The PDK used here is ASAP7 with modified .lib files: the timing, capacitance and power values were changed, while the .lef, .gds and wire RC files are unchanged. All results below are for the modified .lib, and differ from what the original PDK gives.

--- config.mk ---
export PLATFORM = asap7
export DESIGN_NAME = mem_boot_loader
export DESIGN_NICKNAME = d
export VERILOG_FILES = /design/src/rtl/mem_boot_loader_pkg.sv /design/src/rtl/mem_boot_loader_bus_mux.sv /design/src/rtl/mem_boot_loader.sv
export SDC_FILE = /design/constraint.sdc
export NUM_CORES = 1
export LEC_CHECK = 0
export BC_NLDM_LIB_FILES = /design/modified/asap7sc7p5t_AO_RVT_FF_nldm_211120.lib /design/modified/asap7sc7p5t_INVBUF_RVT_FF_nldm_220122.lib /design/modified/asap7sc7p5t_OA_RVT_FF_nldm_211120.lib /design/modified/asap7sc7p5t_SIMPLE_RVT_FF_nldm_211120.lib /design/modified/asap7sc7p5t_SEQ_RVT_FF_nldm_220123.lib
export BUFFER_PORTS_ARGS = -buffer_cell BUFx2_ASAP7_75t_R
export CAP_MARGIN = 20
export CORE_MARGIN = 0.5
export CORE_UTILIZATION = 59
export CORNER = BC
export DETAILED_ROUTE_END_ITERATION = 16
export PLACE_DENSITY = 0.95
export SETUP_SLACK_MARGIN = 20.0
export SYNTH_ARGS = -nofsm -noshare
export SYNTH_HDL_FRONTEND = slang
export SYNTH_SLANG_ARGS = --single-unit
--- constraint.sdc ---
# times in ps, capacitances in fF
create_clock -name clk -period 600 [get_ports clk]
set_input_delay 30 -clock clk [delete_from_list [all_inputs] [get_ports clk]]
set_output_delay 30 -clock clk [all_outputs]
set_load 5 [all_outputs]
--- src/rtl/mem_boot_loader_pkg.sv ---
// Shared constants and types for the start-up memory boot loader.
// Command/response bytes of the UART load protocol, FSM state and bus mode.
package mem_boot_loader_pkg;

  localparam logic [7:0] CMD_WRITE = 8'h57;
  localparam logic [7:0] CMD_GO    = 8'h47;
  localparam logic [7:0] CMD_RESET = 8'h52;
  localparam logic [7:0] RSP_OK    = 8'h4B;
  localparam logic [7:0] RSP_ERR   = 8'h45;

  typedef enum logic [2:0] {
    ST_IDLE = 3'd0,
    ST_ADDR = 3'd1,
    ST_LEN  = 3'd2,
    ST_DATA = 3'd3,
    ST_CSUM = 3'd4
  } boot_state_e;

  typedef enum logic {
    MODE_LOAD = 1'b0,
    MODE_RUN  = 1'b1
  } boot_mode_e;

  // Modulo-256 running checksum over data bytes.
  function automatic logic [7:0] csum_add(input logic [7:0] acc, input logic [7:0] b);
    return acc + b;
  endfunction

endpackage

--- src/rtl/mem_boot_loader_bus_mux.sv ---
// LOAD/RUN selection of the shared memory bus; RUN is a zero-latency pass-through.
module boot_bus_mux
  import mem_boot_loader_pkg::*;
(
  input  logic        mode_run,
  input  logic        load_valid,
  input  logic [31:0] load_addr,
  input  logic [31:0] load_wdata,
  input  logic        cpu_mem_valid,
  input  logic        cpu_mem_write,
  input  logic [3:0]  cpu_mem_wmask,
  input  logic [31:0] cpu_mem_wdata,
  input  logic [31:0] cpu_mem_addr,
  input  logic        cpu_mem_wgrubby,
  output logic        mem_valid,
  output logic        mem_write,
  output logic [3:0]  mem_wmask,
  output logic [31:0] mem_wdata,
  output logic [31:0] mem_addr,
  output logic        mem_wgrubby
);

  // Select bus owner: core in RUN, loader write registers in LOAD.
  always_comb begin
    mem_valid   = 1'b0;
    mem_write   = 1'b0;
    mem_wmask   = 4'b0000;
    mem_wdata   = 32'h0000_0000;
    mem_addr    = 32'h0000_0000;
    mem_wgrubby = 1'b0;
    if (mode_run) begin
      mem_valid   = cpu_mem_valid;
      mem_write   = cpu_mem_write;
      mem_wmask   = cpu_mem_wmask;
      mem_wdata   = cpu_mem_wdata;
      mem_addr    = cpu_mem_addr;
      mem_wgrubby = cpu_mem_wgrubby;
    end else begin
      mem_valid   = load_valid;
      mem_write   = load_valid;
      mem_wmask   = 4'b1111;
      mem_wdata   = load_wdata;
      mem_addr    = load_addr;
      mem_wgrubby = 1'b0;
    end
  end

endmodule

--- src/rtl/mem_boot_loader.sv ---
// Start-up boot loader: writes a UART byte-stream image into memory while the
// core is held in reset, then hands the memory bus to the core on command.
module mem_boot_loader
  import mem_boot_loader_pkg::*;
#(
  parameter int unsigned TIMEOUT   = 1_000_000,
  parameter logic [31:0] ADDR_MASK = 32'hFFFF_FFFC
) (
  input  logic        clk,
  input  logic        rstn,
  input  logic        rx_valid,
  input  logic [7:0]  rx_data,
  output logic        tx_valid,
  output logic [7:0]  tx_data,
  output logic        cpu_rstn,
  input  logic        cpu_mem_valid,
  input  logic        cpu_mem_write,
  input  logic [3:0]  cpu_mem_wmask,
  input  logic [31:0] cpu_mem_wdata,
  input  logic [31:0] cpu_mem_addr,
  input  logic        cpu_mem_wgrubby,
  output logic        mem_valid,
  output logic        mem_write,
  output logic [3:0]  mem_wmask,
  output logic [31:0] mem_wdata,
  output logic [31:0] mem_addr,
  output logic        mem_wgrubby,
  output logic        load_error
);

  localparam int TW = $clog2(TIMEOUT + 1);
  localparam logic [TW-1:0] TMO_LAST = TW'(TIMEOUT - 1);

  boot_state_e   state_r, state_s;
  boot_mode_e    mode_r, mode_s;
  logic          cpu_rstn_r, cpu_rstn_s;
  logic          tx_valid_r, tx_valid_s;
  logic [7:0]    tx_data_r, tx_data_s;
  logic          load_error_r, load_error_s;
  logic [1:0]    byte_cnt_r, byte_cnt_s;
  logic [31:0]   addr_r, addr_s;
  logic [15:0]   word_cnt_r, word_cnt_s;
  logic [31:0]   word_r, word_s;
  logic [7:0]    csum_r, csum_s;
  logic          wr_valid_r, wr_valid_s;
  logic [31:0]   wr_addr_r, wr_addr_s;
  logic [31:0]   wr_data_r, wr_data_s;
  logic [TW-1:0] tmo_cnt_r, tmo_cnt_s;

  // Frame decode, write-pulse generation and inter-byte timeout.
  always_comb begin
    state_s      = state_r;
    mode_s       = mode_r;
    cpu_rstn_s   = cpu_rstn_r;
    tx_valid_s   = 1'b0;
    tx_data_s    = tx_data_r;
    load_error_s = load_error_r;
    byte_cnt_s   = byte_cnt_r;
    addr_s       = addr_r;
    word_cnt_s   = word_cnt_r;
    word_s       = word_r;
    csum_s       = csum_r;
    wr_valid_s   = 1'b0;
    wr_addr_s    = wr_addr_r;
    wr_data_s    = wr_data_r;
    if (rx_valid || (state_r == ST_IDLE)) begin
      tmo_cnt_s = '0;
    end else begin
      tmo_cnt_s = tmo_cnt_r + TW'(1);
    end

    if (rx_valid) begin
      case (state_r)
        ST_IDLE: begin
          // Only 'R' is honoured once the core is running.
          if (rx_data == CMD_RESET) begin
            cpu_rstn_s = 1'b0;
            mode_s     = MODE_LOAD;
            tx_valid_s = 1'b1;
            tx_data_s  = RSP_OK;
          end else if ((mode_r == MODE_LOAD) && (rx_data == CMD_WRITE)) begin
            state_s      = ST_ADDR;
            byte_cnt_s   = 2'd0;
            csum_s       = 8'h00;
            word_s       = 32'h0000_0000;
            load_error_s = 1'b0;
          end else if ((mode_r == MODE_LOAD) && (rx_data == CMD_GO)) begin
            cpu_rstn_s = 1'b1;
            mode_s     = MODE_RUN;
            tx_valid_s = 1'b1;
            tx_data_s  = RSP_OK;
          end else begin
            state_s = ST_IDLE;
          end
        end
        ST_ADDR: begin
          addr_s     = {rx_data, addr_r[31:8]};
          byte_cnt_s = byte_cnt_r + 2'd1;
          if (byte_cnt_r == 2'd3) begin
            addr_s  = {rx_data, addr_r[31:8]} & ADDR_MASK;
            state_s = ST_LEN;
          end else begin
            state_s = ST_ADDR;
          end
        end
        ST_LEN: begin
          if (byte_cnt_r[0] == 1'b0) begin
            word_cnt_s = {8'h00, rx_data};
            byte_cnt_s = 2'd1;
          end else begin
            word_cnt_s = {rx_data, word_cnt_r[7:0]};
            byte_cnt_s = 2'd0;
            if ({rx_data, word_cnt_r[7:0]} == 16'd0) begin
              state_s = ST_CSUM;
            end else begin
              state_s = ST_DATA;
            end
          end
        end
        ST_DATA: begin
          word_s     = {rx_data, word_r[31:8]};
          csum_s     = csum_add(csum_r, rx_data);
          byte_cnt_s = byte_cnt_r + 2'd1;
          if (byte_cnt_r == 2'd3) begin
            wr_valid_s = 1'b1;
            wr_addr_s  = addr_r;
            wr_data_s  = {rx_data, word_r[31:8]};
            addr_s     = addr_r + 32'd4;
            word_cnt_s = word_cnt_r - 16'd1;
            if (word_cnt_r == 16'd1) begin
              state_s = ST_CSUM;
            end else begin
              state_s = ST_DATA;
            end
          end else begin
            state_s = ST_DATA;
          end
        end
        ST_CSUM: begin
          state_s    = ST_IDLE;
          tx_valid_s = 1'b1;
          if (rx_data == csum_r) begin
            tx_data_s = RSP_OK;
          end else begin
            tx_data_s    = RSP_ERR;
            load_error_s = 1'b1;
          end
        end
        default: begin
          state_s = ST_IDLE;
        end
      endcase
    end else if ((state_r != ST_IDLE) && (tmo_cnt_r == TMO_LAST)) begin
      // Stalled frame: abort and drop any partially assembled word.
      state_s      = ST_IDLE;
      tx_valid_s   = 1'b1;
      tx_data_s    = RSP_ERR;
      load_error_s = 1'b1;
      byte_cnt_s   = 2'd0;
      word_s       = 32'h0000_0000;
      tmo_cnt_s    = '0;
    end else begin
      state_s = state_r;
    end
  end

  // State and output registers with synchronous active-low reset.
  always_ff @(posedge clk) begin
    if (!rstn) begin
      state_r      <= ST_IDLE;
      mode_r       <= MODE_LOAD;
      cpu_rstn_r   <= 1'b0;
      tx_valid_r   <= 1'b0;
      tx_data_r    <= 8'h00;
      load_error_r <= 1'b0;
      byte_cnt_r   <= 2'd0;
      addr_r       <= 32'h0000_0000;
      word_cnt_r   <= 16'd0;
      word_r       <= 32'h0000_0000;
      csum_r       <= 8'h00;
      wr_valid_r   <= 1'b0;
      wr_addr_r    <= 32'h0000_0000;
      wr_data_r    <= 32'h0000_0000;
      tmo_cnt_r    <= '0;
    end else begin
      state_r      <= state_s;
      mode_r       <= mode_s;
      cpu_rstn_r   <= cpu_rstn_s;
      tx_valid_r   <= tx_valid_s;
      tx_data_r    <= tx_data_s;
      load_error_r <= load_error_s;
      byte_cnt_r   <= byte_cnt_s;
      addr_r       <= addr_s;
      word_cnt_r   <= word_cnt_s;
      word_r       <= word_s;
      csum_r       <= csum_s;
      wr_valid_r   <= wr_valid_s;
      wr_addr_r    <= wr_addr_s;
      wr_data_r    <= wr_data_s;
      tmo_cnt_r    <= tmo_cnt_s;
    end
  end

  assign tx_valid   = tx_valid_r;
  assign tx_data    = tx_data_r;
  assign cpu_rstn   = cpu_rstn_r;
  assign load_error = load_error_r;

  boot_bus_mux u_bus_mux (
    .mode_run        (mode_r == MODE_RUN),
    .load_valid      (wr_valid_r),
    .load_addr       (wr_addr_r),
    .load_wdata      (wr_data_r),
    .cpu_mem_valid   (cpu_mem_valid),
    .cpu_mem_write   (cpu_mem_write),
    .cpu_mem_wmask   (cpu_mem_wmask),
    .cpu_mem_wdata   (cpu_mem_wdata),
    .cpu_mem_addr    (cpu_mem_addr),
    .cpu_mem_wgrubby (cpu_mem_wgrubby),
    .mem_valid       (mem_valid),
    .mem_write       (mem_write),
    .mem_wmask       (mem_wmask),
    .mem_wdata       (mem_wdata),
    .mem_addr        (mem_addr),
    .mem_wgrubby     (mem_wgrubby)
  );

endmodule
--- asap7_excerpts/config.mk ---
# From asap7/config.mk (excerpt)
# A value set with ?= is a default, which the design's own settings replace.
export DONT_USE_CELLS          = *x1p*_ASAP7* *xp*_ASAP7*
export DONT_USE_CELLS          += SDF* ICG*
export IO_PLACER_H             ?= M4
export IO_PLACER_V             ?= M5
export MIN_ROUTING_LAYER       ?= M2
export MIN_CLK_ROUTING_LAYER   ?= M4
export MAX_ROUTING_LAYER       ?= M7
--- asap7_excerpts/tech.lef ---
# From asap7/lef/asap7_tech_1x_201209.lef (excerpt)
LAYER M2
  TYPE ROUTING ;
  DIRECTION HORIZONTAL ;
  WIDTH 0.018 ;
  PITCH 0.045 0.036 ;
END M2
LAYER M3
  TYPE ROUTING ;
  DIRECTION VERTICAL ;
  PITCH 0.036 ;
  WIDTH 0.018 ;
END M3
LAYER M4
  TYPE ROUTING ;
  DIRECTION HORIZONTAL ;
  PITCH 0.048 ;
  WIDTH 0.024 ;
END M4
LAYER M5
  TYPE ROUTING ;
  DIRECTION VERTICAL ;
  PITCH 0.048 ;
  WIDTH 0.024 ;
END M5
LAYER M6
  TYPE ROUTING ;
  DIRECTION HORIZONTAL ;
  PITCH 0.064 ;
  WIDTH 0.032 ;
END M6
LAYER M7
  TYPE ROUTING ;
  DIRECTION VERTICAL ;
  PITCH 0.064 ;
  WIDTH 0.032 ;
  TYPE ROUTING ;
  DIRECTION VERTICAL ;
END M7
# From asap7/lef/asap7sc7p5t_28_R_1x_220121a.lef (excerpt)
SITE asap7sc7p5t
  CLASS CORE ;
  SIZE 0.054 BY 0.270 ;
END asap7sc7p5t
--- asap7_excerpts/setRC.tcl ---
# From asap7/setRC.tcl (excerpt)
# kohm/um and fF/um, for estimates until the routed wires are extracted.
set_layer_rc -layer M2 -resistance 4.62311E-02 -capacitance 1.84542E-01
set_layer_rc -layer M3 -resistance 3.63251E-02 -capacitance 1.53955E-01
set_layer_rc -layer M4 -resistance 2.03083E-02 -capacitance 1.89434E-01
set_layer_rc -layer M5 -resistance 1.93005E-02 -capacitance 1.71593E-01
set_layer_rc -layer M6 -resistance 1.18619E-02 -capacitance 1.76146E-01
set_layer_rc -layer M7 -resistance 1.25311E-02 -capacitance 1.47030E-01
set_wire_rc -signal -resistance 3.23151E-02 -capacitance 1.73323E-01
set_wire_rc -clock -resistance 5.13971E-02 -capacitance 1.44549E-01
--- asap7_excerpts/modified/cells.lib ---
/* modified .lib (not the original values) */
/* Excerpt of the modified library that the flow read. Cells: for some kinds of gate, the type with
   the most total area after synthesis of run 1. Some cells of the worst setup path after synthesis
   of run 1 are included. Some of that path's arcs have their delay table, with only the index
   points near the path's slews and loads. Further tables are examples, with their first few index
   points only. All files have the units and conditions of the first. Other cells, attributes and
   tables are omitted. */
/* /design/modified/asap7sc7p5t_AO_RVT_FF_nldm_211120.lib (modified) */
library (asap7sc7p5t_AO_RVT_FF_nldm_211120) {
  delay_model : table_lookup;
  capacitive_load_unit (1,ff);
  leakage_power_unit : "1pW";
  time_unit : "1ps";
  voltage_unit : "1V";
  nom_voltage : 0.77;
  lu_table_template (delay_template_7x7_x1) {
    variable_1 : input_net_transition;
    variable_2 : total_output_net_capacitance;
  }
  cell (AO21x1_ASAP7_75t_R) {
    area : 0.08748;
    leakage_power () {
      value : 48.3889;
    }
    pin (Y) {
      direction : output;
      function : "(A1 * A2) + (B)";
      timing () {
        related_pin : "A1";
        timing_sense : positive_unate;
        timing_type : combinational;
        cell_rise (delay_template_7x7_x1) {
          index_1 ("5, 10");
          index_2 ("0.72, 1.44, 2.88");
          values ( \
            "9.96746, 11.8062, 15.0998", \
            "10.6772, 12.519, 15.8081" \
          );
        }
      }
    }
    pin (A1) {
      direction : input;
      capacitance : 0.663409;
    }
    pin (A2) {
      direction : input;
      capacitance : 0.678565;
    }
    pin (B) {
      direction : input;
      capacitance : 0.678875;
    }
  }
}
/* /design/modified/asap7sc7p5t_INVBUF_RVT_FF_nldm_220122.lib (modified) */
library (asap7sc7p5t_INVBUF_RVT_FF_nldm_211120) {
  lu_table_template (delay_template_7x7_x1) {
    variable_1 : input_net_transition;
    variable_2 : total_output_net_capacitance;
  }
  cell (BUFx2_ASAP7_75t_R) {
    area : 0.0729;
    leakage_power () {
      value : 40.0102;
    }
    pin (Y) {
      direction : output;
      function : "A";
      timing () {
        related_pin : "A";
        timing_sense : positive_unate;
        timing_type : combinational;
        cell_fall (delay_template_7x7_x1) {
          index_1 ("10, 20");
          index_2 ("2.88, 5.76, 11.52");
          values ( \
            "17.9349, 21.8726, 29.09", \
            "21.1946, 25.135, 32.3086" \
          );
        }
      }
    }
    pin (A) {
      direction : input;
      capacitance : 0.600124;
    }
  }
  cell (INVx1_ASAP7_75t_R) {
    area : 0.04374;
    leakage_power () {
      value : 23.4837;
    }
    pin (Y) {
      direction : output;
      function : "!A";
      timing () {
        related_pin : "A";
        timing_sense : negative_unate;
        timing_type : combinational;
        cell_rise (delay_template_7x7_x1) {
          index_1 ("5, 10");
          index_2 ("0.72, 1.44, 2.88");
          values ( \
            "5.25102, 7.24765, 11.1574", \
            "6.74533, 8.94786, 12.84" \
          );
        }
      }
    }
    pin (A) {
      direction : input;
      capacitance : 0.656367;
    }
  }
}
/* /design/modified/asap7sc7p5t_OA_RVT_FF_nldm_211120.lib (modified) */
library (asap7sc7p5t_OA_RVT_FF_nldm_211120) {
  lu_table_template (delay_template_7x7_x1) {
    variable_1 : input_net_transition;
    variable_2 : total_output_net_capacitance;
  }
  power_lut_template (power_template_7x7_x1) {
    variable_1 : input_transition_time;
    variable_2 : total_output_net_capacitance;
  }
  cell (OA211x2_ASAP7_75t_R) {
    area : 0.11664;
    leakage_power () {
      value : 60.4285;
    }
    pin (Y) {
      direction : output;
      function : "(A1 * B * C) + (A2 * B * C)";
      timing () {
        related_pin : "A1";
        timing_sense : positive_unate;
        timing_type : combinational;
        cell_rise (delay_template_7x7_x1) {
          index_1 ("5, 10, 20");
          index_2 ("1.44, 2.88");
          values ( \
            "22.0693, 25.3576", \
            "23.6877, 26.8669", \
            "26.8038, 30.0602" \
          );
        }
      }
      internal_power () {
        related_pin : "C";
        when : "(!A1 * A2 * B)";
        rise_power (power_template_7x7_x1) {
          index_1 ("5, 10");
          index_2 ("1.44, 2.88");
          values ( \
            "0.171728, 0.176218", \
            "0.170136, 0.174473" \
          );
        }
      }
    }
    pin (A1) {
      direction : input;
      capacitance : 0.757632;
    }
    pin (A2) {
      direction : input;
      capacitance : 0.798587;
    }
    pin (B) {
      direction : input;
      capacitance : 0.611824;
    }
    pin (C) {
      direction : input;
      capacitance : 0.626165;
    }
  }
}
/* /design/modified/asap7sc7p5t_SIMPLE_RVT_FF_nldm_211120.lib (modified) */
library (asap7sc7p5t_SIMPLE_RVT_FF_nldm_250407) {
  lu_table_template (delay_template_7x7) {
    variable_1 : input_net_transition;
    variable_2 : total_output_net_capacitance;
  }
  power_lut_template (power_template_7x7) {
    variable_1 : input_transition_time;
    variable_2 : total_output_net_capacitance;
  }
  cell (AND2x2_ASAP7_75t_R) {
    area : 0.08748;
    cell_leakage_power : 59.4032;
    leakage_power () {
      value : 59.4032;
    }
    pin (Y) {
      direction : output;
      function : "(A * B)";
      timing () {
        related_pin : "B";
        timing_sense : positive_unate;
        timing_type : combinational;
        cell_rise (delay_template_7x7) {
          index_1 ("5, 10");
          index_2 ("1.44, 2.88");
          values ( \
            "19.2094, 22.5245", \
            "21.1298, 24.4304" \
          );
        }
      }
    }
    pin (A) {
      direction : input;
      capacitance : 0.644701;
    }
    pin (B) {
      direction : input;
      capacitance : 0.657793;
    }
  }
  cell (FAx1_ASAP7_75t_R) {
    area : 0.20412;
    cell_leakage_power : 106.164;
    leakage_power () {
      value : 106.164;
    }
    pin (CON) {
      direction : output;
      function : "(!A * !B) + (!A * !CI) + (!B * !CI)";
      timing () {
        related_pin : "A";
        timing_sense : negative_unate;
        timing_type : combinational;
        cell_rise (delay_template_7x7) {
          index_1 ("5, 10");
          index_2 ("0.72, 1.44, 2.88");
          values ( \
            "15.7316, 19.9651, 28.339", \
            "17.2484, 21.4962, 29.8949" \
          );
        }
      }
    }
    pin (SN) {
      direction : output;
      function : "(A * B * !CI) + (A * !B * CI) + (!A * B * CI) + (!A * !B * !CI)";
    }
    pin (A) {
      direction : input;
      capacitance : 2.24761;
    }
    pin (B) {
      direction : input;
      capacitance : 2.46618;
    }
    pin (CI) {
      direction : input;
      capacitance : 1.81642;
    }
  }
  cell (NAND2x1_ASAP7_75t_R) {
    area : 0.08748;
    cell_leakage_power : 42.3532;
    leakage_power () {
      value : 42.3532;
    }
    pin (Y) {
      direction : output;
      function : "(!A) + (!B)";
      timing () {
        related_pin : "A";
        timing_sense : negative_unate;
        timing_type : combinational;
        cell_rise (delay_template_7x7) {
          index_1 ("5, 10");
          index_2 ("0.72, 1.44");
          values ( \
            "8.45288, 10.6353", \
            "10.2394, 12.4349" \
          );
        }
      }
      internal_power () {
        related_pin : "B";
        rise_power (power_template_7x7) {
          index_1 ("5, 10, 20");
          index_2 ("0.72, 1.44, 2.88");
          values ( \
            "0.269352, 0.294488, 0.317488", \
            "0.245665, 0.267473, 0.29284", \
            "0.237291, 0.250337, 0.267841" \
          );
        }
      }
    }
    pin (A) {
      direction : input;
      capacitance : 1.14372;
    }
    pin (B) {
      direction : input;
      capacitance : 1.14538;
    }
  }
  cell (NOR2x1_ASAP7_75t_R) {
    area : 0.08748;
    cell_leakage_power : 27.5237;
    leakage_power () {
      value : 27.5237;
    }
    pin (Y) {
      direction : output;
      function : "(!A * !B)";
      timing () {
        related_pin : "A";
        timing_sense : negative_unate;
        timing_type : combinational;
        cell_rise (delay_template_7x7) {
          index_1 ("5, 10");
          index_2 ("0.72, 1.44, 2.88");
          values ( \
            "7.34494, 9.38989, 13.3896", \
            "8.66425, 10.7745, 14.7941" \
          );
        }
      }
    }
    pin (A) {
      direction : input;
      capacitance : 1.02407;
    }
    pin (B) {
      direction : input;
      capacitance : 1.03794;
    }
  }
  cell (OR3x1_ASAP7_75t_R) {
    area : 0.08748;
    cell_leakage_power : 29.1227;
    leakage_power () {
      value : 29.1227;
    }
    pin (Y) {
      direction : output;
      function : "(A) + (B) + (C)";
    }
    pin (A) {
      direction : input;
      capacitance : 0.647158;
    }
    pin (B) {
      direction : input;
      capacitance : 0.607055;
    }
    pin (C) {
      direction : input;
      capacitance : 0.639805;
    }
  }
  cell (OR4x1_ASAP7_75t_R) {
    area : 0.10206;
    pin (Y) {
      direction : output;
      function : "(A) + (B) + (C) + (D)";
      timing () {
        related_pin : "C";
        timing_sense : positive_unate;
        timing_type : combinational;
        cell_fall (delay_template_7x7) {
          index_1 ("10, 20, 40");
          index_2 ("1.44, 2.88");
          values ( \
            "33.665, 39.1753", \
            "35.7282, 41.2389", \
            "39.3359, 44.9156" \
          );
        }
      }
    }
    pin (A) {
      direction : input;
      capacitance : 0.650361;
    }
    pin (B) {
      direction : input;
      capacitance : 0.607509;
    }
    pin (C) {
      direction : input;
      capacitance : 0.606211;
    }
    pin (D) {
      direction : input;
      capacitance : 0.624139;
    }
  }
  cell (TIELOx1_ASAP7_75t_R) {
    area : 0.04374;
    cell_leakage_power : 1.10459;
    leakage_power () {
      value : 1.10459;
    }
    pin (L) {
      direction : output;
      function : "0";
    }
  }
  cell (XOR2x2_ASAP7_75t_R) {
    area : 0.16038;
    cell_leakage_power : 107.25;
    leakage_power () {
      value : 107.25;
    }
    pin (Y) {
      direction : output;
      function : "(A * !B) + (!A * B)";
      timing () {
        related_pin : "B";
        timing_sense : non_unate;
        timing_type : combinational;
        cell_rise (delay_template_7x7) {
          index_1 ("10, 20, 40");
          index_2 ("1.44, 2.88, 5.76");
          values ( \
            "29.2009, 32.2205, 37.3599", \
            "32.6051, 35.6221, 40.7642", \
            "37.6983, 40.7017, 45.8372" \
          );
        }
      }
    }
    pin (A) {
      direction : input;
      capacitance : 1.37424;
    }
    pin (B) {
      direction : input;
      capacitance : 1.4928;
    }
  }
}
/* /design/modified/asap7sc7p5t_SEQ_RVT_FF_nldm_220123.lib (modified) */
library (asap7sc7p5t_SEQ_RVT_FF_nldm_220123) {
  lu_table_template (delay_template_7x7) {
    variable_1 : input_net_transition;
    variable_2 : total_output_net_capacitance;
  }
  power_lut_template (passive_power_template_7x1) {
    variable_1 : input_transition_time;
  }
  cell (DFFHQNx1_ASAP7_75t_R) {
    area : 0.2916;
    leakage_power () {
      value : 119.051;
    }
    pin (QN) {
      direction : output;
      function : "IQN";
      timing () {
        related_pin : "CLK";
        timing_sense : non_unate;
        timing_type : rising_edge;
        cell_fall (delay_template_7x7) {
          index_1 ("5, 10");
          index_2 ("1.44, 2.88, 5.76, 11.52");
          values ( \
            "28.6312, 33.2524, 40.3404, 52.1625", \
            "29.8537, 34.476, 41.5632, 53.3735" \
          );
        }
      }
    }
    pin (CLK) {
      direction : input;
      capacitance : 0.53245;
      internal_power () {
        when : "(!D * !QN)";
        fall_power (passive_power_template_7x1) {
          index_1 ("5, 10");
          values ( \
            "0.532855, 0.528554" \
          );
        }
      }
    }
    pin (D) {
      direction : input;
      capacitance : 0.633777;
    }
    ff (IQN,IQNN) {
      clocked_on : "CLK";
      next_state : "!D";
    }
  }
}
The following results are with the modified .lib, not the original.
# After elaboration in Yosys (flattened, before gate mapping)
# Index checks and enable logic that the tools add are counted.
# word_totals
ff_bits,189
# op_classes
bitwise,1
add_sub_neg,5
muxes,63
reduce_logical,25
eq_ne,26
# op_table
operator,count
$mux W32,7
$pmux W32 S2,2
$mux W20,3
$mux W8,7
$add A32 B3 Y32 const B,1
$mux W16,2
$pmux W16 S2,1
$pmux W8 S2,2
$reduce_and A4 Y1,7
$mux W3,9
$eq A8 B7 Y1 const B,3
$add A20 B1 Y20 const B,1
$eq A20 B20 Y1 const B,1
$mux W1,18
$eq A16 B1 Y1 const B,1
$logic_not A16 Y1,1
$sub A16 B1 Y16 const B,1
$mux W2,6
$pmux W3 S4,1
$reduce_and A3 Y1,4
$reduce_bool A2 Y1,5
$ne A3 B3 Y1 const B,3
$add A8 B8 Y8,1
$eq A8 B8 Y1,1
other kinds (21),32

# Logic depth before layout (Yosys ltp)
# Gate-level depths: netlist of run 1.
# logic_depth
depth_word,7
depth_mapped,10

# Modules after synthesis
# A second synthesis of run 1 with hierarchy kept.
# unflattened
cells_unflattened,1236
hier_area_um2,147.477
# modules_own_cells
module,seq_area_each_um2,area_each_um2,cells_per_inst,instances
mem_boot_loader,51.322,133.086,1084,1
boot_bus_mux,0.000,14.390,152,1

# Worst setup path after synthesis of run 1
# No wires, ideal clock.
# synth_timing
kind,register to register
from,register tmo_cnt_r[0]
to,register tmo_cnt_r[19]
required_ps,587.8
setup_time_ps,12.2
setup_slack_ps,318.2
path_stages_with_launch,8
arrival_time_ps,269.6
period_less_slack_ps,281.8
path_cell_list,DFFHQNx1 -> OR5x1 -> OR4x1 -> OR4x1 -> BUFx2 -> OR4x1 -> XOR2x2 -> AND2x2
# synth_via
elab_chain_cells,4
# synth_lines
element,line,rtl
start: declaration,mem_boot_loader.sv:48,"logic [TW-1:0] tmo_cnt_r, tmo_cnt_s;"
start signal: assignment,mem_boot_loader.sv:200,tmo_cnt_r <= tmo_cnt_s;
$add A20 B1 Y20 / $eq A20 B20 Y1 (equally long branches),"mem_boot_loader.sv:69, mem_boot_loader.sv:153",
$mux W20 / $logic_and A1 B1 Y1 (equally long branches),"mem_boot_loader.sv:66, mem_boot_loader.sv:153",
$mux W20,mem_boot_loader.sv:153,end else if ((state_r != ST_IDLE) && (tmo_cnt_r == TMO_LAST)) begin
$mux W20 (*),mem_boot_loader.sv:72,if (rx_valid) begin
# Every way passes the cells marked *; elsewhere a longest branch is shown, timed or not.
# A chain may end at the register's enable or synchronous reset.

# Cells and area after synthesis of run 1, for the excerpt's cell types
# synth_cell_usage
cell_type,count,area_um2
DFFHQNx1,176,51.322
NAND2x1,128,11.197
OA211x2,81,9.448
AND2x2,99,8.661
AO21x1,82,7.173
BUFx2,96,6.998
INVx1,128,5.599
OR3x1,28,2.449
XOR2x2,14,2.245
OR4x1,16,1.633
NOR2x1,14,1.225
FAx1,2,0.408
TIELOx1,1,0.044
types not in the excerpt (23),304,34.511
all cells,1169,142.913

# Slew, load and delay along the worst setup path after synthesis of run 1
# No wires, ideal clock.
# synth_path_start
kind,register to register
launch_clk_at_ps,0.0
# synth_path_arcs
cell_type,arc,edge_in_out,input_slew_ps,fanout,load_cap_fF,arc_delay_ps
DFFHQNx1,CLK -> QN,rise -> fall,0.0,5,4.93,37.1
OR5x1,A -> Y,fall -> fall,27.5,5,3.70,47.9
OR4x1,C -> Y,fall -> fall,31.1,3,2.45,41.6
OR4x1,D -> Y,fall -> fall,22.1,1,0.60,32.2
BUFx2,A -> Y,fall -> fall,11.1,6,6.14,22.7
OR4x1,D -> Y,fall -> fall,18.9,2,2.17,38.5
XOR2x2,B -> Y,fall -> rise,20.3,1,0.66,31.0
AND2x2,B -> Y,rise -> rise,7.9,1,0.63,18.5
# synth_path_end
arrival_time_ps,269.6
required_ps,587.8
setup_slack_ps,318.2

The following results are with the modified .lib, not the original.
==> results of run 1 <==
==> registers in the layout, summed over array words and instances (netlist names) <==
signal	cells
byte_cnt_r	2
word_r	24
wr_data_r	32
tmo_cnt_r	20
tx_data	3
load_error	1
addr_r	32
word_cnt_r	16
wr_valid_r	1
tx_valid	1
state_r	3
cpu_rstn	1
wr_addr_r	32
csum_r	8
==> path summary, 6_finish.rpt <==
check                                    end  slack, ps
worst min register to register    word_r[23]         38
worst max register to register  wr_data_r[6]        277
worst max-delay path            mem_addr[26]        141
worst min-delay path              word_r[25]          3
==> metrics by stage <==
stage,utilization (%),total power [mW],worst slack [ps]
final,66.63,0.8000,140.7
after global routing,66.63,0.8154,132.9
after CTS,66.63,0.7974,162.0
after detailed placement,63.57,0.4139,234.2
after global placement,63.57,0.4132,240.6
after floorplan,-,0.3974,318.2
==> cell type report <==
| cell class | instances | area, µm² | area share, % |
|---|---|---|---|
| Tap cell | 114 | 3.324 | 2.092 |
| Clock inverter | 13 | 3.033 | 1.908 |
| Inverter | 128 | 5.628 | 3.541 |
| Clock buffer | 18 | 3.689 | 2.321 |
| Timing Repair Buffer | 176 | 13.08 | 8.229 |
| Multi-Input combinational cell | 766 | 78.72 | 49.53 |
| Tie cell | 3 | 0.1312 | 0.08257 |
| Sequential cell | 176 | 51.32 | 32.29 |
==> cells in the mapped netlist (2+ instances only) <==
master / count / area (µm²)
XOR2x2: 14 / 2.245
AO21x1: 82 / 7.173
MAJx2: 3 / 0.3937
BUFx6f: 2 / 0.2916
AOI21x1: 17 / 1.983
DFFHQNx1: 176 / 51.32
NOR3x1: 2 / 0.3208
OAI21x1: 62 / 7.232
NOR2x1: 14 / 1.225
AND2x2: 99 / 8.661
OR3x1: 28 / 2.449
OAI22x1: 2 / 0.2916
AND5x1: 5 / 0.5832
INVx1: 128 / 5.599
OR5x1: 7 / 0.8165
XNOR2x2: 7 / 1.123
OA21x2: 32 / 3.266
AO22x1: 15 / 1.968
OA211x2: 81 / 9.448
BUFx2: 96 / 6.998
AND3x1: 40 / 3.499
FAx1: 2 / 0.4082
OR2x2: 22 / 1.925
OR4x1: 16 / 1.633
AO221x1: 7 / 1.021
NAND3x1: 2 / 0.3208
AOI211x1: 3 / 0.5249
AO32x1: 56 / 6.532
AND4x1: 15 / 1.531
NAND2x1: 128 / 11.20
==> critical path: stages (launching register included) <==
cell,delay [ps]
DFFHQNx1,88
INVx3,87
BUFx3,63
NAND2x1,35
OAI21x1,14
BUFx2,25
==> what timing repair did <==
item,4_1_cts,5_1_grt
setup buffers,0,0
hold endpoints to repair,8,0
hold buffers,8,0
==> per-layer routing <==
layer / vias up / track usage (%) / routed length (µm)
M3: 973 / 25.88 / 1489
M4: 123 / 3.859 / 417
M6: 0 / 0 / 0
M7: - / 0 / 0
M2: 6030 / 31.15 / 1011
M1: 4249 / - / -
M5: 0 / 2.885 / 75
==> kinds of logic (layout without fill, tap and decap cells) <==
logic type	Yosys count	in the layout
simple gates	380	380
flops	176	176
fa+ha+maj	5	5
compound gates	360	360
other cells	1	3
xor+xnor	21	21
buf+inv	226	335
==> where the power goes <==
| part | internal [mW] | switching, mW |
|---|---|---|
| sequential | 0.325 | 0.00402 |
| combinational | 0.0294 | 0.0469 |
| clock | 0.186 | 0.209 |
==> impl_metrics.csv, run 1 <==
group,metric,value,unit
layout,fillerInstances,1032,
layout,drive_above_1_share,37.03,%
setup_path,crit_type,"reg2out",
sta,rsz0062_at_grt,"no",
clocking,cts_resized,0,
yosys,ys.warnings.count,1,
die,die_y,16.56,µm
drt,drt_iter0_markers,391,
power,p_leak,68.35,nW
placed_design,place_area,151.6,µm²
run_status,status,"finished, final reports clean",
die,io_pins,164,
clocking,cts.reportedPaths.clkPinSlew,15,ps
sta,hold_viol,0,
global_routing,overflow,0,
layout,syn2layout_area_growth,11.20,%
yosys,synth-xor-area-share,2.357,%
yosys,synthCells,1169,
sta,slew_headroom,27.71,%
power,cellPowerDensity,5034,nW/µm²
die,start_util,59.92,%
setup_path,cp.arrival,429,ps
drt,num_vias,11380,
setup_path,worstSetupEndpointType,"primary output",
sta,fin_crit,459.3,ps
sta,tns,0,ps
layout,final_cell_mix,"DFFHQNx1, BUFx2, NAND2x1, INVx1, AND2x2",
die,die_w,16.56,µm
die,rows,57,
sta,period_share,76.54,%
layout,layoutNonFillerInstCount,1394,
yosys,synth_compound_area_share,28.06,%
clocking,cts_tree,"done",
layout,n_antenna_cell,0,
global_routing,grt_pass1_wl,4848,µm
yosys,synthAdderAreaFrac,0.5611,%
yosys,ys_seq_area_share,35.91,%
drt,first_pass_iters,6,
sta,maxClockFrequency,2177,MHz
setup_path,start_kind,"flip-flop",
die,dieArea,274.3,µm²
global_routing,grt_pass1_vias,10060,
global_routing,grt_max_degree,89,
clocking,clkSinkCount,176,
layout,final_common_cell,"DFFHQNx1",
setup_path,r2r_start,"state_r[1]",
worst_hold_path,hold_depth,3,
clocking,cts_buffer_depth,2,
worst_hold_path,holdCritStartpoint,"rx_data[1]",
power,peakVddDrop,2578,µV
yosys,synth_flop_cell,"DFFHQNx1",
flow_run,maxCapViolCount,0,
sta,hold_ws,3.445,ps
clocking,numCtsBuffers,17,
global_routing,track_usage,13.06,%
yosys,synth_area,142.9,µm²
placed_design,port_buffers,160,
layout,fin_area,158.9,µm²
drt,wl_per_cell,2.147,µm
drt,ant_nets,0,
sta,slew_violations,0,
worst_hold_path,hold_class,"in2reg",
die,core_area,238.5,µm²
setup_path,required,570,ps
sta,skew,7.769,ps
placed_design,gp_congestion,0.5718,
sta,setup_viol,0,
drt,route.detailed.drc,0,
yosys,avgSynthCellArea,0.1223,µm²
clocking,root_buffer,"BUFx4",
clocking,clk_latency,71,ps
setup_path,r2r_cells,6,
yosys,ys_ff_latch,176,
placed_design,dp.cells,1355,
yosys,synthArstFlopShare,0,%
yosys,yosys.area_share.simple,24.07,%
placed_design,dpl.hpwl,1952,µm
clocking,cts_htree_levels,4,
drt,avgViaCountPerCell,8.160,
yosys,ys_types,36,
sta,worst_slew_pin_slew,231.3,ps
setup_path,crit_start,"cpu_rstn",
yosys,synth_comb_area_leader,"compound AO/OA/AOI/OAI gates",
drt,wl,2993,µm
setup_path,cp_max_fo,47,
layout,final_nets,1352,
Power figures use the tool's default switching activity.
==> run 2: changes to the inputs <==
--- a/config.mk
+++ b/config.mk
@@ -9,10 +9,10 @@
 export BUFFER_PORTS_ARGS = -buffer_cell BUFx2_ASAP7_75t_R
 export CAP_MARGIN = 20
 export CORE_MARGIN = 0.5
-export CORE_UTILIZATION = 59
+export CORE_UTILIZATION = 53
 export CORNER = BC
 export DETAILED_ROUTE_END_ITERATION = 16
-export PLACE_DENSITY = 0.95
+export PLACE_DENSITY = 0.91
 export SETUP_SLACK_MARGIN = 20.0
 export SYNTH_ARGS = -nofsm -noshare
 export SYNTH_HDL_FRONTEND = slang
==> constraint.sdc (replaced) <==
# times in ps, capacitances in fF
create_clock -name clk -period 410 [get_ports clk]
set_input_delay 20.5 -clock clk [delete_from_list [all_inputs] [get_ports clk]]
set_output_delay 20.5 -clock clk [all_outputs]
set_load 5 [all_outputs]
The following results are with the modified .lib, not the original.
==> run 2 against run 1 <==
  * The flow now finishes with violations (negative hold slack)
  * Largest power group unchanged
  * Critical path depth grew 1
  * Via count shrank 1.1%
  * Total power grew 51%
  * Clock-buffer cell count grew 4
  * Design area grew 1.0%
  * Critical path type is now reg2reg
  * Critical endpoint is now addr_r[25]
  * Sequential cell count is the same
  * Largest cell class unchanged
==> impl_metrics.csv, run 2 (synthesized netlist as in run 1, its figures left out) <==
group,metric,value,unit
placed_design,dpl.hpwl,2032,µm
worst_hold_path,hold_class,"in2reg",
drt,route.detailed.drc,0,
layout,fin_area,160.5,µm²
die,start_util,53.92,%
drt,routed-wl-m4,425,µm
flow_run,maxCapViolCount,0,
clocking,cts_resized,0,
clocking,cts.reportedPaths.clkPinSlew,17,ps
global_routing,grt_pass1_wl,4644,µm
drt,wl,2932,µm
sta,skew,8.054,ps
sta,worst_slew_pin_slew,182.9,ps
setup_path,required,471,ps
setup_path,r2r_slack,95,ps
global_routing,overflow,0,
power,p_leak,69.07,nW
setup_path,start_kind,"flip-flop",
die,die_y,17.42,µm
setup_path,rr_endpoint,"addr_r[25]",
sta,period_share,76.71,%
layout,syn2layout_area_growth,12.31,%
setup_path,cp_max_fo,11,
layout,drive_above_1_share,37.71,%
worst_hold_path,hold_depth,2,
die,die_w,17.42,µm
drt,first_pass_iters,4,
clocking,cts_setup_buffers,0,
clocking,cts_tree,"done",
clocking,root_buffer,"BUFx4",
clocking,numCtsBuffers,17,
sta,hold_ws,-0.4403,ps
drt,wl_per_cell,2.074,µm
clocking,clkSinkCount,176,
sta,maxClockFrequency,3180,MHz
power,cellPowerDensity,7518,nW/µm²
drt,drt_iter0_markers,451,
placed_design,port_buffers,160,
setup_path,cp.arrival,375,ps
drt,num_vias,11250,
drt,ant_nets,0,
sta,setup_viol,0,
drt,avgViaCountPerCell,7.953,
sta,slew_violations,0,
sta,slew_headroom,42.85,%
die,rows,60,
sta,fin_crit,314.5,ps
setup_path,worstSetupEndpointType,"flip-flop",
global_routing,grt_pass1_vias,9837,
layout,n_antenna_cell,0,
sta,tns,0,ps
run_status,violations,"negative hold slack",
clocking,cts_buffer_depth,2,
run_status,status,"finished, violations left",
die,io_pins,164,
global_routing,track_usage,11.48,%
sta,hold_viol,1,
layout,final_cell_mix,"DFFHQNx1, BUFx2, NAND2x1, INVx1, AND2x2",
sta,rsz0062_at_grt,"no",
drt,wl_m2,1034,µm
power,peakVddDrop,3711,µV
layout,final_nets,1365,
die,core_area,265.1,µm²
clocking,clk_latency,71,ps
setup_path,crit_type,"reg2reg",
global_routing,grt_max_degree,84,
die,dieArea,303.5,µm²
clocking,postCtsHoldBufs,14,
clocking,cts_htree_levels,4,
worst_hold_path,holdCritStartpoint,"rstn",
placed_design,gp_congestion,0.5633,
worst_hold_path,whs_endpoint,"byte_cnt_r[1]",
placed_design,place_area,152.5,µm²
setup_path,r2r_cells,6,
drt,wl_m3,1387,µm
layout,reg.largest.list,"addr_r (32), wr_addr_r (32), wr_data_r (32)",
setup_path,r2r_start,"addr_r[2]",
-- run 2: cell count changes in the layout (fill, tap and decap cells not counted), sizes merged --
cell / change
INV: -1
CKINVDC: -2
BUF: +17
-- run 2: power breakdown --
part / total [mW] / internal, mW / switching (mW)
Combinational: 0.114 / 0.0447 / 0.0694
Clock: 0.611 / 0.322 / 0.289
Sequential: 0.482 / 0.476 / 0.00565
-- run 2: metrics by stage --
stage	hold WS (ps)	setup WS [ps]	instances	power [mW]	utilization, %
after CTS	0.1603	102.1	1412	1.206	60.50
after detailed placement	38.50	101.1	1366	0.6070	57.52
after global placement	37.97	104.1	1366	0.6058	57.52
after floorplan	36.71	128.2	1171	0.5816	-
final	-0.4403	95.49	1414	1.207	60.56
after global routing	1.056	87.83	1414	1.233	60.56
-- run 2: cell type report --
| cell class | instances | area (µm²) |
|---|---|---|
| fillers | 1216 | 104.6 |
| repair buffers | 189 | 14.33 |
| well taps | 120 | 3.499 |
| tie cells | 3 | 0.1312 |
| inverters | 128 | 5.628 |
| multi-input cells | 766 | 78.72 |
| flip-flops and latches | 176 | 51.32 |
| clock buffers | 22 | 4.636 |
| clock inverters | 10 | 2.245 |
-- run 2: layer usage --
metal / GRT usage, % / vias up
M1: - / 4276
M2: 28.03 / 5879
M3: 22.45 / 959
M4: 3.105 / 129
M5: 2.538 / 2
M6: 0 / 0
M7: 0 / -
-- run 2: critical path: stages, from the launching register on --
cell      delay, ps
DFFHQNx1         44
OR5x2            57
OR5x1            73
OR3x1            54
OR4x1            42
AOI21x1           9
OA211x2          26
-- run 2: how the worst max path moves through the flow --
| stage | from | endpoint | slack [ps] |
|---|---|---|---|
| finish | addr_r[2] | addr_r[25] | 95 |
| global route | cpu_rstn | mem_addr[26] | 88 |
| CTS | addr_r[2] | addr_r[25] | 102 |
| detailed placement | addr_r[2] | addr_r[25] | 101 |
| global placement | addr_r[2] | addr_r[25] | 104 |
| floorplan | tmo_cnt_r[0] | tmo_cnt_r[19] | 128 |
==> run 3: changes to the inputs <==
--- a/config.mk
+++ b/config.mk
@@ -9,10 +9,10 @@
 export BUFFER_PORTS_ARGS = -buffer_cell BUFx2_ASAP7_75t_R
 export CAP_MARGIN = 20
 export CORE_MARGIN = 0.5
-export CORE_UTILIZATION = 53
+export CORE_UTILIZATION = 58
 export CORNER = BC
 export DETAILED_ROUTE_END_ITERATION = 16
-export PLACE_DENSITY = 0.91
+export PLACE_DENSITY = 0.94
 export SETUP_SLACK_MARGIN = 20.0
 export SYNTH_ARGS = -nofsm -noshare
 export SYNTH_HDL_FRONTEND = slang
==> constraint.sdc (replaced) <==
# times in ps, capacitances in fF
create_clock -name clk -period 320 [get_ports clk]
set_input_delay 16 -clock clk [delete_from_list [all_inputs] [get_ports clk]]
set_output_delay 16 -clock clk [all_outputs]
set_load 5 [all_outputs]
The following results are with the modified .lib, not the original.
==> run 3 against run 2 <==
  * The run now ends clean
  * Clock skew down 1.1 ps
  * Maximum frequency up 6.6%
  * Clock-buffer cell count down 2
  * Final cell count up 0.64%
  * Utilization up 6.6 points
  * Combinational power up 29%
==> impl_metrics.csv, run 3 (synthesized netlist as in run 1, its figures left out) <==
group,metric,value,unit
run_status,status,"finished, final reports clean",
setup_path,slowest_delay,63,ps
die,core_area,240.2,µm²
setup_path,cpMostUsedCell,"OR5x2",
layout,drive_above_1_share,38.58,%
global_routing,grt_max_degree,59,
placed_design,dpl.hpwl,2063,µm
setup_path,required,386,ps
placed_design,dp.cells,1373,
clocking,cts.reportedPaths.clkPinSlew,15,ps
power,seqPwrFrac,42.1,%
layout,final_common_cell,"BUFx2",
sta,hold_ws,3.117,ps
worst_hold_path,hold_class,"in2reg",
sta,period_share,92.17,%
sta,fin_crit,294.9,ps
power,p_leak,69.68,nW
setup_path,path_buf_inv,0,
clocking,cts_tree,"done",
die,io_pins,164,
placed_design,gp_congestion,0.5883,
die,die_w,16.70,µm
setup_path,start_kind,"flip-flop",
layout,layoutNonFillerInstCount,1423,
sta,maxClockFrequency,3391,MHz
setup_path,path_cells,"OR5x2 > OR5x2 > OR3x1 > OR4x1 > AND3x1 > OR2x2",
layout,final_cell_mix,"BUFx2, DFFHQNx1, NAND2x1, INVx1, AND2x2",
clocking,clkSinkCount,176,
power,switchingPower,0.4686,mW
global_routing,overflow,0,
die,dieArea,278.8,µm²
sta,skew,6.909,ps
global_routing,track_usage,13.03,%
power,combPwrFrac,10.0,%
sta,worst_slack,25.07,ps
sta,tns,0,ps
placed_design,place_ws,24.26,ps
global_routing,grt_pass1_vias,10160,
layout,syn2layout_area_growth,12.92,%
power,peakVddDrop,4555,µV
setup_path,crit_type,"reg2reg",
setup_path,crit_slowest_cell,"OR5x2",
sta,setup_viol,0,
drt,avgViaCountPerCell,8.037,
drt,wl_per_cell,2.150,µm
setup_path,critical_path.top_delay_family,"simple AND/OR/NAND/NOR gates",
die,start_util,59.50,%
drt,first_pass_iters,4,
clocking,cts_buffer_depth,2,
setup_path,cp.arrival,361,ps
clocking,clk_latency,70,ps
sta,slew_violations,0,
sta,rsz0062_at_grt,"no",
die,rows,57,
power,cellPowerDensity,9091,nW/µm²
setup_path,cp_max_fo,8,
clocking,cts_htree_levels,4,
drt,ant_nets,0,
sta,worst_slew_pin_slew,117.6,ps
sta,hold_viol,0,
power,power,1.467,mW
placed_design,port_buffers,160,
drt,drt_iter0_markers,449,
clocking,root_buffer,"BUFx4",
setup_path,worstSetupEndpointType,"flip-flop",
power,switching_share,31.94,%
die,die_y,16.70,µm
layout,reg.largest.list,"addr_r (32), wr_addr_r (32), wr_data_r (32)",
power,internal_power,0.9984,mW
clocking,cts_setup_buffers,0,
clocking,numCtsBuffers,17,
layout,n_antenna_cell,0,
power,clockPowerShare,47.9,%
drt,num_vias,11440,
layout,final_nets,1380,
sta,slew_headroom,63.24,%
global_routing,grt_pass1_wl,4899,µm
flow_run,maxCapViolCount,0,
drt,wl,3059,µm
drt,route.detailed.drc,0,
run 3: cell types whose count changed in the layout (fill, tap and decap cells not counted), sizes merged:
cell,change
BUF,+13
CKINVDC,+2
run 3: timing repair:
action	4_1_cts	5_1_grt
hold endpoints to repair	21	0
hold buffers	18	0
endpoints found under the setup margin	4	2
resized for setup	1	1
run 3: metal layers:
layer / vias to the layer above / wire (µm) / global-route usage (%)
M1: 4306 / - / -
M2: 5880 / 1020 / 31.58
M3: 1109 / 1477 / 25.95
M4: 141 / 481 / 3.256
M5: 0 / 80 / 2.803
M6: 0 / 0 / 0
M7: - / 0 / 0
run 3: worst paths after layout:
path / slack [ps] / endpoint / startpoint / cells after the start
hold reg to reg: 37 / word_r[19] / word_r[27] / 2
setup / recovery: 25 / addr_r[24] / addr_r[4] / 6
hold / removal: 3 / word_cnt_r[15] / rx_data[7] / 4
setup reg to reg: 25 / addr_r[24] / addr_r[4] / 6
run 3: final cells by class:
type	instances	area, µm²
well taps	114	3.324
inverters	128	5.628
multi-input cells	766	78.73
flip-flops and latches	176	51.34
tie cells	3	0.1312
repair buffers	204	15.73
clock buffers	20	3.674
clock inverters	12	2.814
fillers	1017	78.80
run 3: power by group through the flow:
| stage | clock [mW] | combinational, mW | sequential [mW] |
|---|---|---|---|
| final | 0.703 | 0.147 | 0.617 |
| after detailed placement | 0 | 0.139 | 0.638 |
| after CTS | 0.701 | 0.145 | 0.618 |
| after floorplan | 0 | 0.110 | 0.635 |
| after global routing | 0.726 | 0.151 | 0.617 |
| after global placement | 0 | 0.138 | 0.638 |
run 3: tightest hold or removal path: stages:
cell and delay, ps:
BUFx2 11, BUFx2 22, AO32x1 16, AO32x1 11
run 3: metrics by stage:
stage          utilization [%]  area, µm²
2_1_floorplan                -      143.0
3_3_place_gp             63.93      153.5
3_5_place_dp             63.93      153.5
4_1_cts                  67.18      161.4
5_1_grt                  67.19      161.4
6_report                 67.19      161.4
